===== config.mk =====
export PLATFORM = asap7
export DESIGN_NAME = mem_copy_dma_flat
export DESIGN_NICKNAME = d
export VERILOG_FILES = /design/src/rtl/mem_copy_dma_if.sv /design/src/rtl/mem_copy_dma.sv /design/src/flat_wrapper.sv
export SDC_FILE = /design/constraint.sdc
export NUM_CORES = 1
export LEC_CHECK = 0
export BUFFER_PORTS_ARGS = -buffer_cell BUFx4_ASAP7_75t_R
export CAP_MARGIN = 20
export CORE_ASPECT_RATIO = 1.25
export CORE_MARGIN = 1
export CORE_UTILIZATION = 60
export CORNER = WC
export DETAILED_ROUTE_END_ITERATION = 8
export PLACE_DENSITY = 0.87
export RECOVER_POWER = 50
export SYNTH_ARGS = -nofsm -noshare
export SYNTH_HDL_FRONTEND = slang
export SYNTH_SLANG_ARGS = --single-unit

===== constraint.sdc =====
# times in ps, capacitances in fF
create_clock -name clk -period 910 [get_ports clk]
set_input_delay 45.5 -clock clk [delete_from_list [all_inputs] [get_ports clk]]
set_output_delay 45.5 -clock clk [all_outputs]
set_load 5 [all_outputs]

===== src/rtl/mem_copy_dma_if.sv =====
// Memory bus between an initiator and the 256-address memory map:
// one-cycle synchronous read, write on the clock edge while mem_write is high.
interface mem_copy_dma_if;
  logic [7:0] mem_address;
  logic [7:0] mem_data_in;
  logic       mem_write;
  logic [7:0] mem_data_out;

  modport master (
    output mem_address,
    output mem_data_in,
    output mem_write,
    input  mem_data_out
  );

  modport slave (
    input  mem_address,
    input  mem_data_in,
    input  mem_write,
    output mem_data_out
  );
endinterface


===== src/rtl/mem_copy_dma.sv =====
// Bus-master copy engine: FETCH/CAPTURE/STORE per byte, src/dst pointers wrap mod 256.
// Optional constant-fill mode when MEM_COPY_FILL_EN is defined (adds fill, fill_value, FILL state).
module mem_copy_dma (
  input  logic             clk,
  input  logic             reset,
  input  logic             start,
  input  logic [7:0]       src_addr,
  input  logic [7:0]       dst_addr,
  input  logic [7:0]       length,
`ifdef MEM_COPY_FILL_EN
  input  logic             fill,
  input  logic [7:0]       fill_value,
`endif
  mem_copy_dma_if.master   bus,
  output logic             busy,
  output logic             done
);

  typedef enum logic [2:0] {
    S_IDLE    = 3'd0,
    S_FETCH   = 3'd1,
    S_CAPTURE = 3'd2,
    S_STORE   = 3'd3,
    S_DONE    = 3'd4
`ifdef MEM_COPY_FILL_EN
    ,
    S_FILL    = 3'd5
`endif
  } state_t;

  state_t     r_state, w_state_next;
  logic [7:0] r_src_ptr, w_src_ptr_next;
  logic [7:0] r_dst_ptr, w_dst_ptr_next;
  logic [7:0] r_count, w_count_next;
  logic [7:0] r_buf, w_buf_next;
`ifdef MEM_COPY_FILL_EN
  logic       r_fill, w_fill_next;
  logic [7:0] r_fill_value, w_fill_value_next;
`endif

  always_ff @(posedge clk) begin
    if (reset) begin
      r_state      <= S_IDLE;
      r_src_ptr    <= 8'h00;
      r_dst_ptr    <= 8'h00;
      r_count      <= 8'h00;
      r_buf        <= 8'h00;
`ifdef MEM_COPY_FILL_EN
      r_fill       <= 1'b0;
      r_fill_value <= 8'h00;
`endif
    end else begin
      r_state      <= w_state_next;
      r_src_ptr    <= w_src_ptr_next;
      r_dst_ptr    <= w_dst_ptr_next;
      r_count      <= w_count_next;
      r_buf        <= w_buf_next;
`ifdef MEM_COPY_FILL_EN
      r_fill       <= w_fill_next;
      r_fill_value <= w_fill_value_next;
`endif
    end
  end

  // Outputs depend only on registered state, so no input reaches them combinationally.
  always_comb begin
    w_state_next      = r_state;
    w_src_ptr_next    = r_src_ptr;
    w_dst_ptr_next    = r_dst_ptr;
    w_count_next      = r_count;
    w_buf_next        = r_buf;
`ifdef MEM_COPY_FILL_EN
    w_fill_next       = r_fill;
    w_fill_value_next = r_fill_value;
`endif
    bus.mem_address   = 8'h00;
    bus.mem_data_in   = 8'h00;
    bus.mem_write     = 1'b0;
    busy              = 1'b0;
    done              = 1'b0;

    case (r_state)
      S_IDLE: begin
        if (start) begin
          w_src_ptr_next = src_addr;
          w_dst_ptr_next = dst_addr;
          w_count_next   = length;
`ifdef MEM_COPY_FILL_EN
          w_fill_next       = fill;
          w_fill_value_next = fill_value;
          if (length == 8'h00)
            w_state_next = S_DONE;
          else if (fill)
            w_state_next = S_FILL;
          else
            w_state_next = S_FETCH;
`else
          w_state_next = (length == 8'h00) ? S_DONE : S_FETCH;
`endif
        end
      end
      S_FETCH: begin
        busy            = 1'b1;
        bus.mem_address = r_src_ptr;
        w_state_next    = S_CAPTURE;
      end
      S_CAPTURE: begin
        // Address held so the memory's output mux keeps selecting the source region.
        busy            = 1'b1;
        bus.mem_address = r_src_ptr;
        w_buf_next      = bus.mem_data_out;
        w_state_next    = S_STORE;
      end
      S_STORE: begin
        busy            = 1'b1;
        bus.mem_address = r_dst_ptr;
        bus.mem_data_in = r_buf;
        bus.mem_write   = 1'b1;
        w_src_ptr_next  = r_src_ptr + 8'd1;
        w_dst_ptr_next  = r_dst_ptr + 8'd1;
        w_count_next    = r_count - 8'd1;
        w_state_next    = (r_count == 8'd1) ? S_DONE : S_FETCH;
      end
`ifdef MEM_COPY_FILL_EN
      S_FILL: begin
        busy            = 1'b1;
        bus.mem_address = r_dst_ptr;
        bus.mem_data_in = r_fill_value;
        bus.mem_write   = 1'b1;
        w_dst_ptr_next  = r_dst_ptr + 8'd1;
        w_count_next    = r_count - 8'd1;
        w_state_next    = (r_count == 8'd1) ? S_DONE : S_FILL;
      end
`endif
      S_DONE: begin
        done         = 1'b1;
        w_state_next = S_IDLE;
      end
      default: w_state_next = S_IDLE;
    endcase
  end

endmodule


===== src/flat_wrapper.sv =====
// flat-port wrapper written by rule: the top's interface ports become plain ports
module mem_copy_dma_flat 
  (clk, reset, start, src_addr, dst_addr, length, busy, done, bus_mem_address, bus_mem_data_in, bus_mem_write, bus_mem_data_out);
  mem_copy_dma_if bus_i ();
  input  logic clk;
  input  logic reset;
  input  logic start;
  input  logic [7:0] src_addr;
  input  logic [7:0] dst_addr;
  input  logic [7:0] length;
  output logic busy;
  output logic done;
  output wire logic [$bits(bus_i.mem_address)-1:0] bus_mem_address;
  output wire logic [$bits(bus_i.mem_data_in)-1:0] bus_mem_data_in;
  output wire logic [$bits(bus_i.mem_write)-1:0] bus_mem_write;
  input wire logic [$bits(bus_i.mem_data_out)-1:0] bus_mem_data_out;
  assign bus_mem_address = bus_i.mem_address;
  assign bus_mem_data_in = bus_i.mem_data_in;
  assign bus_mem_write = bus_i.mem_write;
  assign bus_i.mem_data_out = bus_mem_data_out;
  mem_copy_dma u_core (.clk(clk), .reset(reset), .start(start), .src_addr(src_addr), .dst_addr(dst_addr), .length(length), .bus(bus_i), .busy(busy), .done(done));
endmodule

===== asap7_excerpts/config.mk =====
# From asap7/config.mk (excerpt)
# A value set with ?= is a default, which the design's own settings replace.
export DONT_USE_CELLS          = *x1p*_ASAP7* *xp*_ASAP7*
export DONT_USE_CELLS          += SDF* ICG*
export IO_PLACER_H             ?= M4
export IO_PLACER_V             ?= M5
export PLACE_DENSITY ?= 0.60
export MIN_ROUTING_LAYER       ?= M2
export MIN_CLK_ROUTING_LAYER   ?= M4
export MAX_ROUTING_LAYER       ?= M7

===== asap7_excerpts/tech.lef =====
# From asap7/lef/asap7_tech_1x_201209.lef (excerpt)
LAYER M1
  TYPE ROUTING ;
  DIRECTION VERTICAL ;
  PITCH 0.036 ;
  WIDTH 0.018 ;
END M1
LAYER M2
  TYPE ROUTING ;
  DIRECTION HORIZONTAL ;
  WIDTH 0.018 ;
  PITCH 0.045 0.036 ;
END M2
LAYER M3
  TYPE ROUTING ;
  DIRECTION VERTICAL ;
  PITCH 0.036 ;
  WIDTH 0.018 ;
END M3
LAYER M4
  TYPE ROUTING ;
  DIRECTION HORIZONTAL ;
  PITCH 0.048 ;
  WIDTH 0.024 ;
END M4
LAYER M5
  TYPE ROUTING ;
  DIRECTION VERTICAL ;
  PITCH 0.048 ;
  WIDTH 0.024 ;
END M5
LAYER M6
  TYPE ROUTING ;
  DIRECTION HORIZONTAL ;
  PITCH 0.064 ;
  WIDTH 0.032 ;
END M6
LAYER M7
  TYPE ROUTING ;
  DIRECTION VERTICAL ;
  PITCH 0.064 ;
  WIDTH 0.032 ;
  TYPE ROUTING ;
  DIRECTION VERTICAL ;
END M7
# From asap7/lef/asap7sc7p5t_28_R_1x_220121a.lef (excerpt)
SITE asap7sc7p5t
  CLASS CORE ;
  SIZE 0.054 BY 0.270 ;
END asap7sc7p5t

===== asap7_excerpts/setRC.tcl =====
# From asap7/setRC.tcl (excerpt)
# Resistance in kohm and capacitance in fF, per um of wire. Final timing uses extracted values instead.
set_layer_rc -layer M2 -resistance 4.62311E-02 -capacitance 1.84542E-01
set_layer_rc -layer M3 -resistance 3.63251E-02 -capacitance 1.53955E-01
set_layer_rc -layer M4 -resistance 2.03083E-02 -capacitance 1.89434E-01
set_layer_rc -layer M5 -resistance 1.93005E-02 -capacitance 1.71593E-01
set_layer_rc -layer M6 -resistance 1.18619E-02 -capacitance 1.76146E-01
set_layer_rc -layer M7 -resistance 1.25311E-02 -capacitance 1.47030E-01
set_wire_rc -signal -resistance 3.23151E-02 -capacitance 1.73323E-01
set_wire_rc -clock -resistance 5.13971E-02 -capacitance 1.44549E-01

===== asap7_excerpts/cells.lib =====
/* Excerpt of the cell library that the flow read, with its values unchanged. It holds, for a
   selection of cell families, the type with the most total area after synthesis of the first run.
   Some cells of the worst setup path after synthesis of the first run are included. Some of that
   path's arcs have their delay table, with only the index points near the path's slews and loads.
   Where several tables fit an arc's edges, the slowest sets its delay; tables that set no delay on
   this path are left out. All files have the units and conditions of the first. Everything else is
   left out. */
/* asap7/lib/NLDM/asap7sc7p5t_AO_RVT_SS_nldm_211120.lib.gz */
library (asap7sc7p5t_AO_RVT_SS_nldm_211120) {
  delay_model : table_lookup;
  capacitive_load_unit (1,ff);
  leakage_power_unit : "1pW";
  time_unit : "1ps";
  voltage_unit : "1V";
  nom_temperature : 100;
  nom_voltage : 0.63;
  operating_conditions (PVT_0P63V_100C) {
    process : 1;
    temperature : 100;
    voltage : 0.63;
  }
  lu_table_template (delay_template_7x7_x1) {
    variable_1 : input_net_transition;
    variable_2 : total_output_net_capacitance;
  }
  cell (AO32x1_ASAP7_75t_R) {
    area : 0.11664;
    pin (Y) {
      direction : output;
      function : "(A1 * A2 * A3) + (B1 * B2)";
      timing () {
        related_pin : "B1";
        timing_sense : positive_unate;
        timing_type : combinational;
        when : "(A1 * A2 * !A3 * B2)";
        cell_rise (delay_template_7x7_x1) {
          index_1 ("40, 80, 160");
          index_2 ("0.72, 1.44, 2.88");
          values ( \
            "44.1145, 50.2219, 60.68", \
            "54.5357, 60.8926, 71.5797", \
            "69.0546, 75.7739, 86.7843" \
          );
        }
      }
    }
    pin (A1) {
      direction : input;
      capacitance : 0.466978;
    }
    pin (A2) {
      direction : input;
      capacitance : 0.382854;
    }
    pin (A3) {
      direction : input;
      capacitance : 0.431154;
    }
    pin (B1) {
      direction : input;
      capacitance : 0.415392;
    }
    pin (B2) {
      direction : input;
      capacitance : 0.373094;
    }
  }
}
/* asap7/lib/NLDM/asap7sc7p5t_INVBUF_RVT_SS_nldm_220122.lib.gz */
library (asap7sc7p5t_INVBUF_RVT_SS_nldm_211120) {
  lu_table_template (delay_template_7x7_x1) {
    variable_1 : input_net_transition;
    variable_2 : total_output_net_capacitance;
  }
  cell (BUFx2_ASAP7_75t_R) {
    area : 0.0729;
    leakage_power () {
      value : 1885.9;
    }
    pin (Y) {
      direction : output;
      function : "A";
      timing () {
        related_pin : "A";
        timing_sense : positive_unate;
        timing_type : combinational;
        cell_rise (delay_template_7x7_x1) {
          index_1 ("10, 20, 40");
          index_2 ("2.88, 5.76");
          values ( \
            "31.6256, 41.1868", \
            "35.1704, 44.8399", \
            "41.9959, 51.6744" \
          );
        }
      }
    }
    pin (A) {
      direction : input;
      capacitance : 0.5065;
    }
  }
  cell (INVx1_ASAP7_75t_R) {
    area : 0.04374;
    pin (Y) {
      direction : output;
      function : "!A";
      timing () {
        related_pin : "A";
        timing_sense : negative_unate;
        timing_type : combinational;
        cell_rise (delay_template_7x7_x1) {
          index_1 ("10, 20, 40, 80");
          index_2 ("1.44, 2.88, 5.76");
          values ( \
            "16.4251, 25.6911, 44.1006", \
            "20.0288, 29.3156, 47.7034", \
            "26.8262, 36.9058, 55.3468", \
            "36.0015, 49.924, 70.5385" \
          );
        }
        cell_fall (delay_template_7x7_x1) {
          index_1 ("40, 80");
          index_2 ("1.44, 2.88, 5.76, 11.52");
          values ( \
            "23.5335, 31.9242, 45.8725, 73.6283", \
            "32.2549, 44.0278, 61.344, 89.3587" \
          );
        }
      }
    }
    pin (A) {
      direction : input;
      capacitance : 0.578766;
    }
  }
}
/* asap7/lib/NLDM/asap7sc7p5t_SEQ_RVT_SS_nldm_220123.lib */
library (asap7sc7p5t_SEQ_RVT_SS_nldm_220123) {
  lu_table_template (delay_template_7x7) {
    variable_1 : input_net_transition;
    variable_2 : total_output_net_capacitance;
  }
  cell (DFFHQNx1_ASAP7_75t_R) {
    area : 0.2916;
    leakage_power () {
      value : 3148.24;
    }
    pin (QN) {
      direction : output;
      function : "IQN";
      timing () {
        related_pin : "CLK";
        timing_sense : non_unate;
        timing_type : rising_edge;
        cell_rise (delay_template_7x7) {
          index_1 ("5, 10");
          index_2 ("1.44, 2.88, 5.76");
          values ( \
            "76.5347, 89.0468, 110.158", \
            "78.3365, 90.8545, 111.962" \
          );
        }
      }
    }
    pin (CLK) {
      direction : input;
      capacitance : 0.446638;
    }
    pin (D) {
      direction : input;
      capacitance : 0.524726;
    }
    ff (IQN,IQNN) {
      clocked_on : "CLK";
      next_state : "!D";
    }
  }
}
/* asap7/lib/NLDM/asap7sc7p5t_SIMPLE_RVT_SS_nldm_211120.lib.gz */
library (asap7sc7p5t_SIMPLE_RVT_SS_nldm_211120) {
  lu_table_template (delay_template_7x7_x1) {
    variable_1 : input_net_transition;
    variable_2 : total_output_net_capacitance;
  }
  cell (NOR2x1_ASAP7_75t_R) {
    area : 0.08748;
    leakage_power () {
      value : 1352.53;
    }
    pin (Y) {
      direction : output;
      function : "(!A * !B)";
    }
    pin (A) {
      direction : input;
      capacitance : 0.940205;
    }
    pin (B) {
      direction : input;
      capacitance : 0.955654;
    }
  }
  cell (OR3x1_ASAP7_75t_R) {
    area : 0.08748;
    pin (Y) {
      direction : output;
      function : "(A) + (B) + (C)";
      timing () {
        related_pin : "C";
        timing_sense : positive_unate;
        timing_type : combinational;
        cell_fall (delay_template_7x7_x1) {
          index_1 ("40, 80");
          index_2 ("0.72, 1.44");
          values ( \
            "49.9615, 55.4759", \
            "55.8616, 61.5917" \
          );
        }
      }
    }
    pin (A) {
      direction : input;
      capacitance : 0.549179;
    }
    pin (B) {
      direction : input;
      capacitance : 0.510903;
    }
    pin (C) {
      direction : input;
      capacitance : 0.511424;
    }
  }
}

* Word-level counts from Yosys, hierarchy flattened
Index checks and enable logic that the tools add are counted.
** Cells by class
- Reduce and logical (&&, ||, !) cells :: 6
- Mux-type cells :: 15
- $add $sub $neg :: 3
- Equality and inequality tests :: 6
** Operators by type and width (number)
- case mux 8 bit (2 select lines) :: 4
- 2-to-1 mux 8 bit :: 4
- adder 8 x 1 -> 8 bit (second input constant) :: 2
- case mux 3 bit (4 select lines) :: 1
- 2-to-1 mux 3 bit :: 3
- == test 8 x 1 -> 1 bit (second input constant) :: 1
- zero test 8 bit :: 1
- subtractor 8 x 1 -> 8 bit (second input constant) :: 1
- == test 3 x 2 -> 1 bit (second input constant) :: 2
- == test 3 x 1 -> 1 bit (second input constant) :: 1
- == test 3 bit (second input constant) :: 1
- zero test 3 bit :: 1
- 2-to-1 mux 1 bit :: 3
- OR reduction 3 bit :: 1
- != test 2 bit (second input constant) :: 1
- AND reduction 2 bit :: 1
- nonzero test 2 bit :: 1
- OR reduction 2 bit :: 1
** Word-level totals
- Bits in registers :: 35
- Word-level logic and storage cells :: 35
- Input port bits :: 35

* Longest topological paths before layout
Gate-level depths: netlist of the first run.
- Depth in word-level cells :: 4
- Gate-level depth with buffers :: 7

* Worst setup path before layout of the first run
OpenSTA, ideal clock, no wires.
- Path kind :: register -> output
- Start point :: register u_core.r_state[2]
- End point :: output port bus_mem_address[0]
- Stages on the path, launching flop included :: 8
- Arrival time :: 393.6 ps
- Buffers on the path :: 3
- Path slack :: 470.9 ps
- Data required time :: 864.5 ps
- Path through :: DFFHQNx1 INVx1 OR3x1 BUFx3 INVx1 BUFx3 AO32x1 BUFx2
** Between the ends
- Longest elaborated chain between the ends :: 3
** Ends and longest elaborated chain
- from (decl) :: line mem_copy_dma.sv:31 : state_t r_state, w_state_next;
- from (signal assigned) :: line mem_copy_dma.sv:53 : r_state <= w_state_next;
- == test 3 x 1 -> 1 bit or == test 3 x 2 -> 1 bit (tied branches) :: line mem_copy_dma.sv:82 : case (r_state)
- OR reduction 2 bit (no source line)
- case mux 8 bit (2 select lines) * :: line mem_copy_dma.sv:82
- to (decl) :: line flat_wrapper.sv:13 : output wire logic [$bits(bus_i.mem_address)-1:0] bus_mem_address;
Every way passes the cells marked *; elsewhere a longest branch is shown, timed or not.

* Final worst setup path of the first run
Ends and elaborated chain as after synthesis.

* The excerpt's cells in the synthesized netlist of the first run
** Instances and area
- DFFHQNx1 :: number 35, total area 10.206 µm²
- BUFx2 :: number 32, total area 2.333 µm²
- NOR2x1 :: number 23, total area 2.012 µm²
- AO32x1 :: number 15, total area 1.750 µm²
- INVx1 :: number 20, total area 0.875 µm²
- OR3x1 :: number 10, total area 0.875 µm²
- other types (24) :: number 127, total area 14.420 µm²
- all cells :: number 262, total area 32.470 µm²

* Cell delays on the worst setup path before layout of the first run
OpenSTA, ideal clock, no wires.
** Start of the path
- Path kind :: register -> output
- Clock arrival at the launching flip-flop :: 0.0 ps
** Arcs
- DFFHQNx1 :: arc CLK -> QN, edges rise -> rise, input slew 0.0 ps, load capacitance 2.61 fF, arc delay 84.9 ps
- INVx1 :: arc A -> Y, edges rise -> fall, input slew 55.2 ps, load capacitance 4.00 fF, arc delay 42.5 ps
- OR3x1 :: arc C -> Y, edges fall -> fall, input slew 50.1 ps, load capacitance 0.59 fF, arc delay 50.4 ps
- BUFx3 :: arc A -> Y, edges fall -> fall, input slew 18.1 ps, load capacitance 5.61 fF, arc delay 38.1 ps
- INVx1 :: arc A -> Y, edges fall -> rise, input slew 26.0 ps, load capacitance 2.86 fF, arc delay 31.5 ps
- BUFx3 :: arc A -> Y, edges rise -> rise, input slew 46.1 ps, load capacitance 10.88 fF, arc delay 57.1 ps
- AO32x1 :: arc B1 -> Y, edges rise -> rise, input slew 57.6 ps, load capacitance 0.51 fF, arc delay 46.8 ps
- BUFx2 :: arc A -> Y, edges rise -> rise, input slew 20.0 ps, load capacitance 5.00 fF, arc delay 42.3 ps
** At the end point
- Arrival time :: 393.6 ps
- Data required time :: 864.5 ps
- Path slack :: 470.9 ps

==> reports/results.tsv, run 1 <==
metric	value	unit
Period minus WS final	664	ps
placed cells	339	
Area Growth Syn to Fin	15.4	%
DR pass1 iterations	3	
critical path, cell by cell	INVx1 -> OR3x1 -> INVx1 -> AO32x1 -> BUFx4	
crit path kind	flip-flop to output pin	
layout cell share with drive strength beyond 1	36.2	%
cts hold-fix bufs	0	
Synthesis Warnings	1	
Port-buffer cells	53	
first-pass GRT wire length	1080	microns
core footprint	52.9	sq um
clock-pin slew on the worst setup and hold paths	53	ps
global route overflow	0	
die area	87.7	sq um
Peak VDD IR	727	uV
Reg2Reg Launch Point	u_core.r_state[2]	
detailed placement HPWL	466	microns
overall routing resource usage	9.57	%
CP startpoint kind	flip-flop	
switching share of power	34.4	%
Sink Count	35	
Worst R2R Path Depth	5	
RSZ-0062 raised after global routing	no	
Required @ worst endpoint	865	ps
worst skew pair latency	78	ps
commonest non-fill, non-tap cell in the layout	BUFx4	
NetSw	0.0382	mW
largest net degree at the start of global routing	32	
Vias	2531	
Critical Path Slowest Stage Cell	DFFHQNx1	
Final Wtd Congestion	0.524	
FF-to-FF End	u_core.r_src_ptr[0]	
final-report hold violation count	0	
clock share of power	19.9	%
final wirelength	652	microns
CP endpoint kind	output pin	
LEAKAGE	463	nW
initial core utilization	61.4	%
CTS root buf	BUFx2	
Final #Nets	321	
drt wl/cell	1.88	microns
die height	10.2	microns
Worst Setup SP	u_core.r_state[2]	
antenna viol nets, final	0	
Finished Layout Cells	347	
Final Hold Slack	10.8	ps
Synth Net Count	297	
Main synth FF type	DFFHQNx1	
placement row count	30	
drt initial violations	89	
CTS H-tree lvls	2	
Max Cap Viol	0	
Slew headroom	17.3	%
flop2flop setup slack	361	ps
Comb pwr share	34.6	%
vias in the first global route	2462	
synthesized netlist cell count	262	
CTS tree	done	
max-slew violations	0	
setup_tns	0	ps
clk buf depth	2	
Internal	0.0724	mW
worst hold path class	primary input to flip-flop	
Seq/Total Area, Yosys	31.4	%
Post CTS Setup Buffer Count	0	
crit path to	bus_mem_address[0]	
post-synthesis cell area	32.5	sq um
Via density	7.29	
post_cts resized	0	
measured slew at the worst slew-check pin	265	ps
sequential fraction of design power	45.6	%
IO Pins	54	
Num CTS Buffers	5	
synth unique cells	30	
final setup violating endpoints	0	
most frequent cells in the layout	BUFx4 (53), DFFHQNx1 (35), NOR2x1 (23)	
fmax	1.50	GHz
die width	8.58	microns
Setup Skew	7.66	ps
most used cell, CP	INVx1	
fin crit share	73.0	%
syn avg cell area	0.124	sq um
CP peak stage delay	150	ps
Yosys reg bits	35	
Critical Path AT	619	ps
async set-reset flop share out of synthesis	0	%
status	completed	
pwr/cell area	2970	nW/um^2
CP max FO	24	
# diodes	0	
Residual DRC	0	
cells by family after synthesis:
logic type	after synthesis	share of synthesized area, %
DFF	35	31.4
buffers and inverters	59	12.4
AOI/OAI and AO/OA	84	31.6
xor gates and xnor gates	1	0.494
and+or+nand+nor	83	24.1
cells in the mapped netlist, drive strengths merged (3+ instances only):
cell	count	share of area [%]
NOR2	23	6.2
AO32	15	5.4
OAI22	8	3.6
OR3	10	2.7
AOI21	9	3.2
OA21	12	3.8
OAI21	7	2.5
OR4	9	2.8
NOR3	3	1.5
BUF	39	9.7
OA211	16	5.7
INV	20	2.7
OR2	3	0.81
AND4	7	2.2
AND2	7	1.9
NAND2	12	3.2
AO22	5	2.0
AO21	5	1.3
AND3	5	1.3
DFFHQN	35	31
worst max-delay path: cells and delay by family, from the launching register on:
kind / cells / cell delay [ps]
AO/OA/AOI/OAI: 1 / 84
buffers and inverters: 3 / 245
flip-flops: 1 / 149
AND/OR/NAND/NOR: 1 / 60
per-stage QoR:
step | power (mW) | util, % | setup WS (ps) | area (sq um)
global placement | 0.0900 | 69.3 | 360 | 36.7
floorplan | 0.0857 | - | 471 | 32.5
finish | 0.111 | 70.8 | 246 | 37.5
detailed placement | 0.0902 | 69.3 | 352 | 36.7
global route | 0.115 | 70.8 | 215 | 37.5
CTS | 0.111 | 70.8 | 254 | 37.5
cell type report:
cell class / count / area, sq um
flip-flops and latches: 35 / 10.2
repair buffers: 56 / 5.63
clock buffers: 7 / 0.685
fillers: 296 / 15.5
multi-input cells: 168 / 18.2
well taps: 60 / 1.75
inverters: 20 / 0.875
clock inverters: 1 / 0.0729
registers in the layout (all words and copies together), names as in the netlist:
name / count
u_core.r_buf: 8
u_core.r_count: 8
u_core.r_dst_ptr: 8
u_core.r_src_ptr: 8
u_core.r_state: 3
routing by layer:
metal,track usage (%),routed length (microns)
M7,0,0
M4,3.31,75
M3,21.2,335
M5,3.03,27
M2,18.7,214
M6,0,0
power by group through the flow:
stage	Clock [mW]	Sequential [mW]	Combinational, mW
floorplan	0	0.0498	0.0359
global placement	0	0.0521	0.0379
detailed placement	0	0.0521	0.0382
CTS	0.0222	0.0506	0.0383
global route	0.0235	0.0511	0.0402
finish	0.0221	0.0506	0.0384
how the worst min path moves through the flow:
stage | from | end | slack, ps | cells after the start
finish | reset | u_core.r_count[5] | 11 | 2
global route | reset | u_core.r_count[5] | 8 | 2
CTS | reset | u_core.r_count[5] | 9 | 2
detailed placement | u_core.r_count[5] | u_core.r_count[5] | 90 | 1
global placement | u_core.r_count[5] | u_core.r_count[5] | 91 | 1
floorplan | length[4] | u_core.r_count[4] | 66 | 2
No activity file was read; power rests on OpenSTA's default activity.
==> run 2, diff against run 1 <==
--- a/config.mk
+++ b/config.mk
@@ -5,14 +5,15 @@
 export SDC_FILE = /design/constraint.sdc
 export NUM_CORES = 1
 export LEC_CHECK = 0
+export ABC_AREA = 1
 export BUFFER_PORTS_ARGS = -buffer_cell BUFx4_ASAP7_75t_R
 export CAP_MARGIN = 20
 export CORE_ASPECT_RATIO = 1.25
 export CORE_MARGIN = 1
-export CORE_UTILIZATION = 60
+export CORE_UTILIZATION = 56
 export CORNER = WC
 export DETAILED_ROUTE_END_ITERATION = 8
-export PLACE_DENSITY = 0.87
+export PLACE_DENSITY = 0.82
 export RECOVER_POWER = 50
 export SYNTH_ARGS = -nofsm -noshare
 export SYNTH_HDL_FRONTEND = slang
==> constraint.sdc (replaced) <==
# times in ps, capacitances in fF
create_clock -name clk -period 620 [get_ports clk]
set_input_delay 31 -clock clk [delete_from_list [all_inputs] [get_ports clk]]
set_output_delay 31 -clock clk [all_outputs]
set_load 5 [all_outputs]
==> run 2 against run 1 <==
Clock power is 52% higher. Largest cell class unchanged. Sequential share of layout area is 2.7 points lower. Non-clock buffer count is 11 higher. Largest power group unchanged. Flip-flop and latch count stayed put. Cell count is 20% higher. Via count is 8.1% higher. Clock skew is 0.082 ps higher. Design area is 11% higher.
==> reports/results.tsv, run 2 <==
metric	value	unit	change
status	completed		
clock share of power	21.7	%	+1.8 points
final wirelength	693	microns	+6.3%
Port-buffer cells	53		unchanged
Peak VDD IR	883	uV	+21%
critical path, cell by cell	NOR2x2 -> NAND2x2 -> BUFx2 -> NOR2x1 -> AO21x1 -> BUFx4		
dominant cell type by area after synthesis	DFFHQNx1		
commonest non-fill, non-tap cell in the layout	BUFx4		
fmax	1.70	GHz	
Period minus WS final	589	ps	
clock-pin slew on the worst setup and hold paths	54	ps	+2 ps
Residual DRC	0		unchanged
measured slew at the worst slew-check pin	266	ps	+0.929 ps
placement row count	32		+6.7%
most frequent cells in the layout	BUFx4 (53), INVx1 (38), DFFHQNx1 (35)		
final setup violating endpoints	0		unchanged
vias in the first global route	2588		+5.1%
CP Buf/Inv Count	2		-1
drt wl/cell	1.67	microns	-11%
Synth Net Count	341		+15%
Post CTS Setup Buffer Count	0		unchanged
Area Growth Syn to Fin	16.5	%	
Layout Cell Area excl Fill	41.5	sq um	+11%
most frequent cell after synthesis	INVx1		
worst skew pair latency	81	ps	+4 ps
Yosys reg bits	35		unchanged
Critical Path AT	558	ps	-61 ps
Comb pwr share	34.6	%	about the same
Critical Path Slowest Stage Cell	BUFx2		
overall routing resource usage	8.82	%	-0.75 points
max-slew violations	0		unchanged
syn avg cell area	0.116	sq um	-6.1%
pwr/cell area	3710	nW/um^2	+25%
Seq/Total Area, Yosys	28.7	%	-2.8 points
Slew headroom	17.0	%	-0.29 points
Vias	2737		+8.1%
DR pass1 iterations	4		+1
overall power	0.154	mW	+39%
largest net degree at the start of global routing	33		+3.1%
switching share of power	34.7	%	+0.27 points
Final #Nets	386		+20%
layout cell share with drive strength beyond 1	30.7	%	-5.6 points
synth cell count leaders	INVx1 (38), DFFHQNx1 (35), NAND2x1 (33)		
post-synthesis cell area	35.6	sq um	+9.7%
# diodes	0		unchanged
clk buf depth	2		unchanged
setup_tns	0	ps	unchanged
initial core utilization	58.3	%	-3.1 points
sequential fraction of design power	43.7	%	-1.9 points
Max Cap Viol	0		unchanged
CP max FO	32		+33%
NetSw	0.0534	mW	+40%
top-area cell type share of the netlist area	28.7	%	-2.8 points
Sink Count	35		unchanged
synthesized netlist cell count	306		+17%
crit path kind	flip-flop to output pin		
drt initial violations	49		-45%
dominant cells by area after synthesis	DFFHQNx1 (29%), AOI21x1 (10%), NAND2x1 (8.1%)		
Num CTS Buffers	5		unchanged
die area	99.7	sq um	+14%
async set-reset flop share out of synthesis	0	%	unchanged
die height	10.9	microns	+6.8%
global route overflow	0		unchanged
Internal	0.100	mW	+38%
CP startpoint kind	flip-flop		
RSZ-0062 raised after global routing	no		
fin crit share	95.0	%	
Worst path top cell family by delay	buffers and inverters		
detailed placement HPWL	502	microns	+7.8%
Via density	6.58		-9.8%
worst hold path class	primary input to flip-flop		
first-pass GRT wire length	1160	microns	+7.5%
Setup Skew	7.74	ps	+0.0823 ps
LEAKAGE	510	nW	+10%
antenna viol nets, final	0		unchanged
CTS root buf	BUFx2		
post_cts resized	0		unchanged
core footprint	61.1	sq um	+15%
placed cell areas	40.1	sq um	+9.2%
final-report hold violation count	0		unchanged
cts hold-fix bufs	11		+11
Main synth FF type	DFFHQNx1		
Required @ worst endpoint	589	ps	-276 ps
synth unique cells	31		+3.3%
CP endpoint kind	output pin		
CTS H-tree lvls	2		unchanged
Final Wtd Congestion	0.508		-3.1%
Synthesis Warnings	1		unchanged
die width	9.13	microns	+6.5%
CTS tree	done		
CP peak stage delay	129	ps	-21 ps
fillers	338		+14%
IO Pins	54		unchanged
-- run 2: final cells by class --
class | count | area [sq um] | share of cell area (%)
multi-input combinational | 203 | 20.5 | 49.4
sequential | 35 | 10.2 | 24.6
timing repair buffer | 67 | 6.43 | 15.5
tap | 64 | 1.87 | 4.50
inverter | 39 | 1.74 | 4.18
clock buffer | 7 | 0.685 | 1.65
clock inverter | 1 | 0.0729 | 0.176
-- run 2: kinds of logic (layout without fill, tap and decap cells) --
group	Yosys count	count (layout)	synth area share, %
simple gates	106	106	27.6
compound gates	94	94	28.9
buf+inv	68	114	13.5
flops	35	35	28.7
xor+xnor	3	3	1.35
-- run 2: final timing paths --
| check | cells past startpoint | startpoint | end | slack, ps |
|---|---|---|---|---|
| setup reg to reg | 7 | u_core.r_state[0] | u_core.r_dst_ptr[7] | 34 |
| hold / removal | 4 | src_addr[5] | u_core.r_src_ptr[5] | 8 |
| setup / recovery | 6 | u_core.r_state[0] | bus_mem_address[7] | 31 |
| hold reg to reg | 1 | u_core.r_src_ptr[5] | u_core.r_src_ptr[5] | 95 |
-- run 2: metrics by stage --
step | utilization [%] | std cells | hold WS [ps] | worst slack (ps)
after global placement | 65.6 | 397 | 79.2 | 142
after CTS | 68.1 | 416 | 6.61 | 29.7
after detailed placement | 65.6 | 397 | 79.4 | 130
after global routing | 67.9 | 416 | 3.34 | 8.45
final | 67.9 | 416 | 7.89 | 30.9
after floorplan | - | 306 | 39.4 | 240
-- run 2: worst reg2reg max path, stage by stage, from the launching register on --
cell and delay [ps]:
DFFHQNx1 117, AND2x4 43, NAND2x1 18, NOR2x1 128
NOR2x2 100, BUFx2 87, AO21x1 54, AOI21x1 20
-- run 2: routing by layer --
metal / global-route usage [%] / up-vias / routed length, microns
M7: 0 / - / 0
M6: 0 / 0 / 0
M5: 3.22 / 0 / 32
M4: 2.86 / 38 / 69
M3: 17.9 / 159 / 335
M2: 18.9 / 1446 / 256
M1: - / 1094 / -
-- run 2: power groups by stage --
stage / registers [mW] / clock network [mW] / logic (mW)
3_3_place_gp: 0.0696 / 0 / 0.0519
2_1_floorplan: 0.0690 / 0 / 0.0466
3_5_place_dp: 0.0696 / 0 / 0.0522
4_1_cts: 0.0673 / 0.0335 / 0.0534
5_1_grt: 0.0678 / 0.0350 / 0.0558
6_report: 0.0673 / 0.0335 / 0.0533
==> run 3, diff against run 2 <==
--- a/config.mk
+++ b/config.mk
@@ -12,6 +12,7 @@
 export CORE_MARGIN = 1
 export CORE_UTILIZATION = 56
 export CORNER = WC
+export CTS_BUF_LIST = BUFx16f_ASAP7_75t_R
 export DETAILED_ROUTE_END_ITERATION = 8
 export PLACE_DENSITY = 0.82
 export RECOVER_POWER = 50
==> run 3 against run 2 <==
Maximum frequency grew 3.7%. Clock skew shrank 5.2 ps. Design area grew 0.46%. Die area is the same. Register-to-register slack gained 37 ps. Non-clock buffer count shrank 11. Worst setup slack gained 21 ps. Core utilization grew 0.31 points. Largest power group unchanged.
==> reports/results.tsv, run 3 (synthesized netlist as in run 2, its figures left out) <==
metric	value	unit	change
Num CTS Buffers	5		unchanged
hold path start	dst_addr[5]		
FF-to-FF End	u_core.r_dst_ptr[6]		
core footprint	61.1	sq um	unchanged
fmax	1.76	GHz	+3.7%
most frequent cells in the layout	BUFx4 (53), INVx1 (38), DFFHQNx1 (35)		
# diodes	0		unchanged
Area Growth Syn to Fin	17.0	%	
Port-buffer cells	53		unchanged
IO Pins	54		unchanged
global route overflow	0		unchanged
Max Cap Viol	0		unchanged
Setup Skew	2.55	ps	-5.19 ps
Sink Count	35		unchanged
status	completed		
die width	9.13	microns	unchanged
Via density	6.53		-0.77%
pre-CTS setup slack	130	ps	unchanged
pwr/cell area	4520	nW/um^2	+22%
antenna viol nets, final	0		unchanged
die height	10.9	microns	unchanged
Finished Layout Cells	405		-2.6%
placed cells	397		unchanged
placed cell areas	40.1	sq um	unchanged
clock-pin slew on the worst setup and hold paths	14	ps	-40 ps
Critical Path Slowest Stage Cell	BUFx2		
measured slew at the worst slew-check pin	265	ps	-0.671 ps
Layout Cell Area excl Fill	41.7	sq um	+0.46%
Slew headroom	17.2	%	+0.21 points
placement row count	32		unchanged
Final #Nets	375		-2.8%
drt wl/cell	1.71	microns	+2.4%
post_cts resized	0		unchanged
Worst Setup SP	u_core.r_state[0]		
worst hold path class	primary input to flip-flop		
Reg2Reg Launch Point	u_core.r_state[0]		
Final Hold Slack	21.3	ps	+13.5 ps
overall routing resource usage	8.81	%	about the same
Required @ worst endpoint	589	ps	about the same
final wirelength	691	microns	-0.29%
flop2flop setup slack	71	ps	+37 ps
worst skew pair latency	55	ps	-27 ps
drt initial violations	85		+73%
CP max FO	32		unchanged
vias in the first global route	2551		-1.4%
layout cell share with drive strength beyond 1	28.2	%	-2.5 points
final-report hold violation count	0		unchanged
Post CTS Setup Buffer Count	0		unchanged
CP startpoint kind	flip-flop		
final setup violating endpoints	0		unchanged
die area	99.7	sq um	unchanged
LEAKAGE	524	nW	+2.8%
Final Wtd Congestion	0.508		unchanged
Hold Path Sink	u_core.r_dst_ptr[5]		
largest net degree at the start of global routing	33		unchanged
crit path kind	flip-flop to output pin		
CTS tree	done		
first-pass GRT wire length	1150	microns	-1.1%
Period minus WS final	568	ps	-20.8 ps
RSZ-0062 raised after global routing	no		
fin crit share	91.6	%	-3.4 points
final worst slack	51.8	ps	+20.8 ps
Residual DRC	0		unchanged
CTS H-tree lvls	2		unchanged
CTS root buf	BUFx16f		
Worst R2R Path Depth	7		unchanged
clk buf depth	2		unchanged
Peak VDD IR	1530	uV	+73%
overall power	0.188	mW	+22%
setup_tns	0	ps	unchanged
commonest non-fill, non-tap cell in the layout	BUFx4		
CP endpoint kind	output pin		
Critical Path AT	537	ps	-21 ps
critical path, cell by cell	NOR2x1 -> NAND2x2 -> BUFx2 -> NOR2x1 -> AO21x1 -> BUFx4		
most used cell, CP	NOR2x1		
hold depth	3		-1
CP peak stage delay	121	ps	-7 ps
Vias	2644		-3.4%
Core Util, Final	68.2	%	+0.31 points
max-slew violations	0		unchanged
cts hold-fix bufs	0		-11
DR pass1 iterations	2		-2
detailed placement HPWL	502	microns	unchanged
initial core utilization	58.3	%	unchanged
==> run 3: cell count changes in the layout (fill, tap and decap cells not counted), sizes merged <==
cell,delta
INV,+2
BUF,-13
==> run 3: area by class of cell <==
cell class                 instances  area [sq um]
multi-input combinational        203          20.4
fill                             327          19.4
sequential                        35          10.2
timing repair buffer              56          5.64
tap                               64          1.87
inverter                          39          1.74
clock buffer                       5          1.60
clock inverter                     3         0.190
==> run 3: how the worst max path moves through the flow <==
stage	slack [ps]	cells past startpoint	endpoint
CTS	69	6	bus_mem_address[7]
finish	52	6	bus_mem_address[7]
global route	35	6	bus_mem_address[7]
floorplan	240	7	bus_mem_address[3]
global placement	142	6	bus_mem_address[7]
detailed placement	130	6	bus_mem_address[7]
==> run 3: report_power, final <==
part	internal, mW	total (mW)	switching, mW
clock network	0.0446	0.0676	0.0230
registers	0.0623	0.0683	0.00587
logic	0.0237	0.0525	0.0284
==> run 3: routing by layer <==
| metal | wire (microns) | up-vias | GRT usage [%] |
|---|---|---|---|
| M5 | 31 | 0 | 3.43 |
| M1 | - | 1072 | - |
| M3 | 336 | 173 | 17.8 |
| M7 | 0 | - | 0 |
| M6 | 0 | 0 | 0 |
| M4 | 67 | 31 | 2.98 |
| M2 | 256 | 1368 | 18.7 |
==> run 3: worst max-delay path, delay by kind of cell (launching register included) <==
family	cells	cell delay, ps
buffers and inverters	2	169
AND/OR/NAND/NOR	3	150
flip-flops	1	98
AO/OA/AOI/OAI	1	44
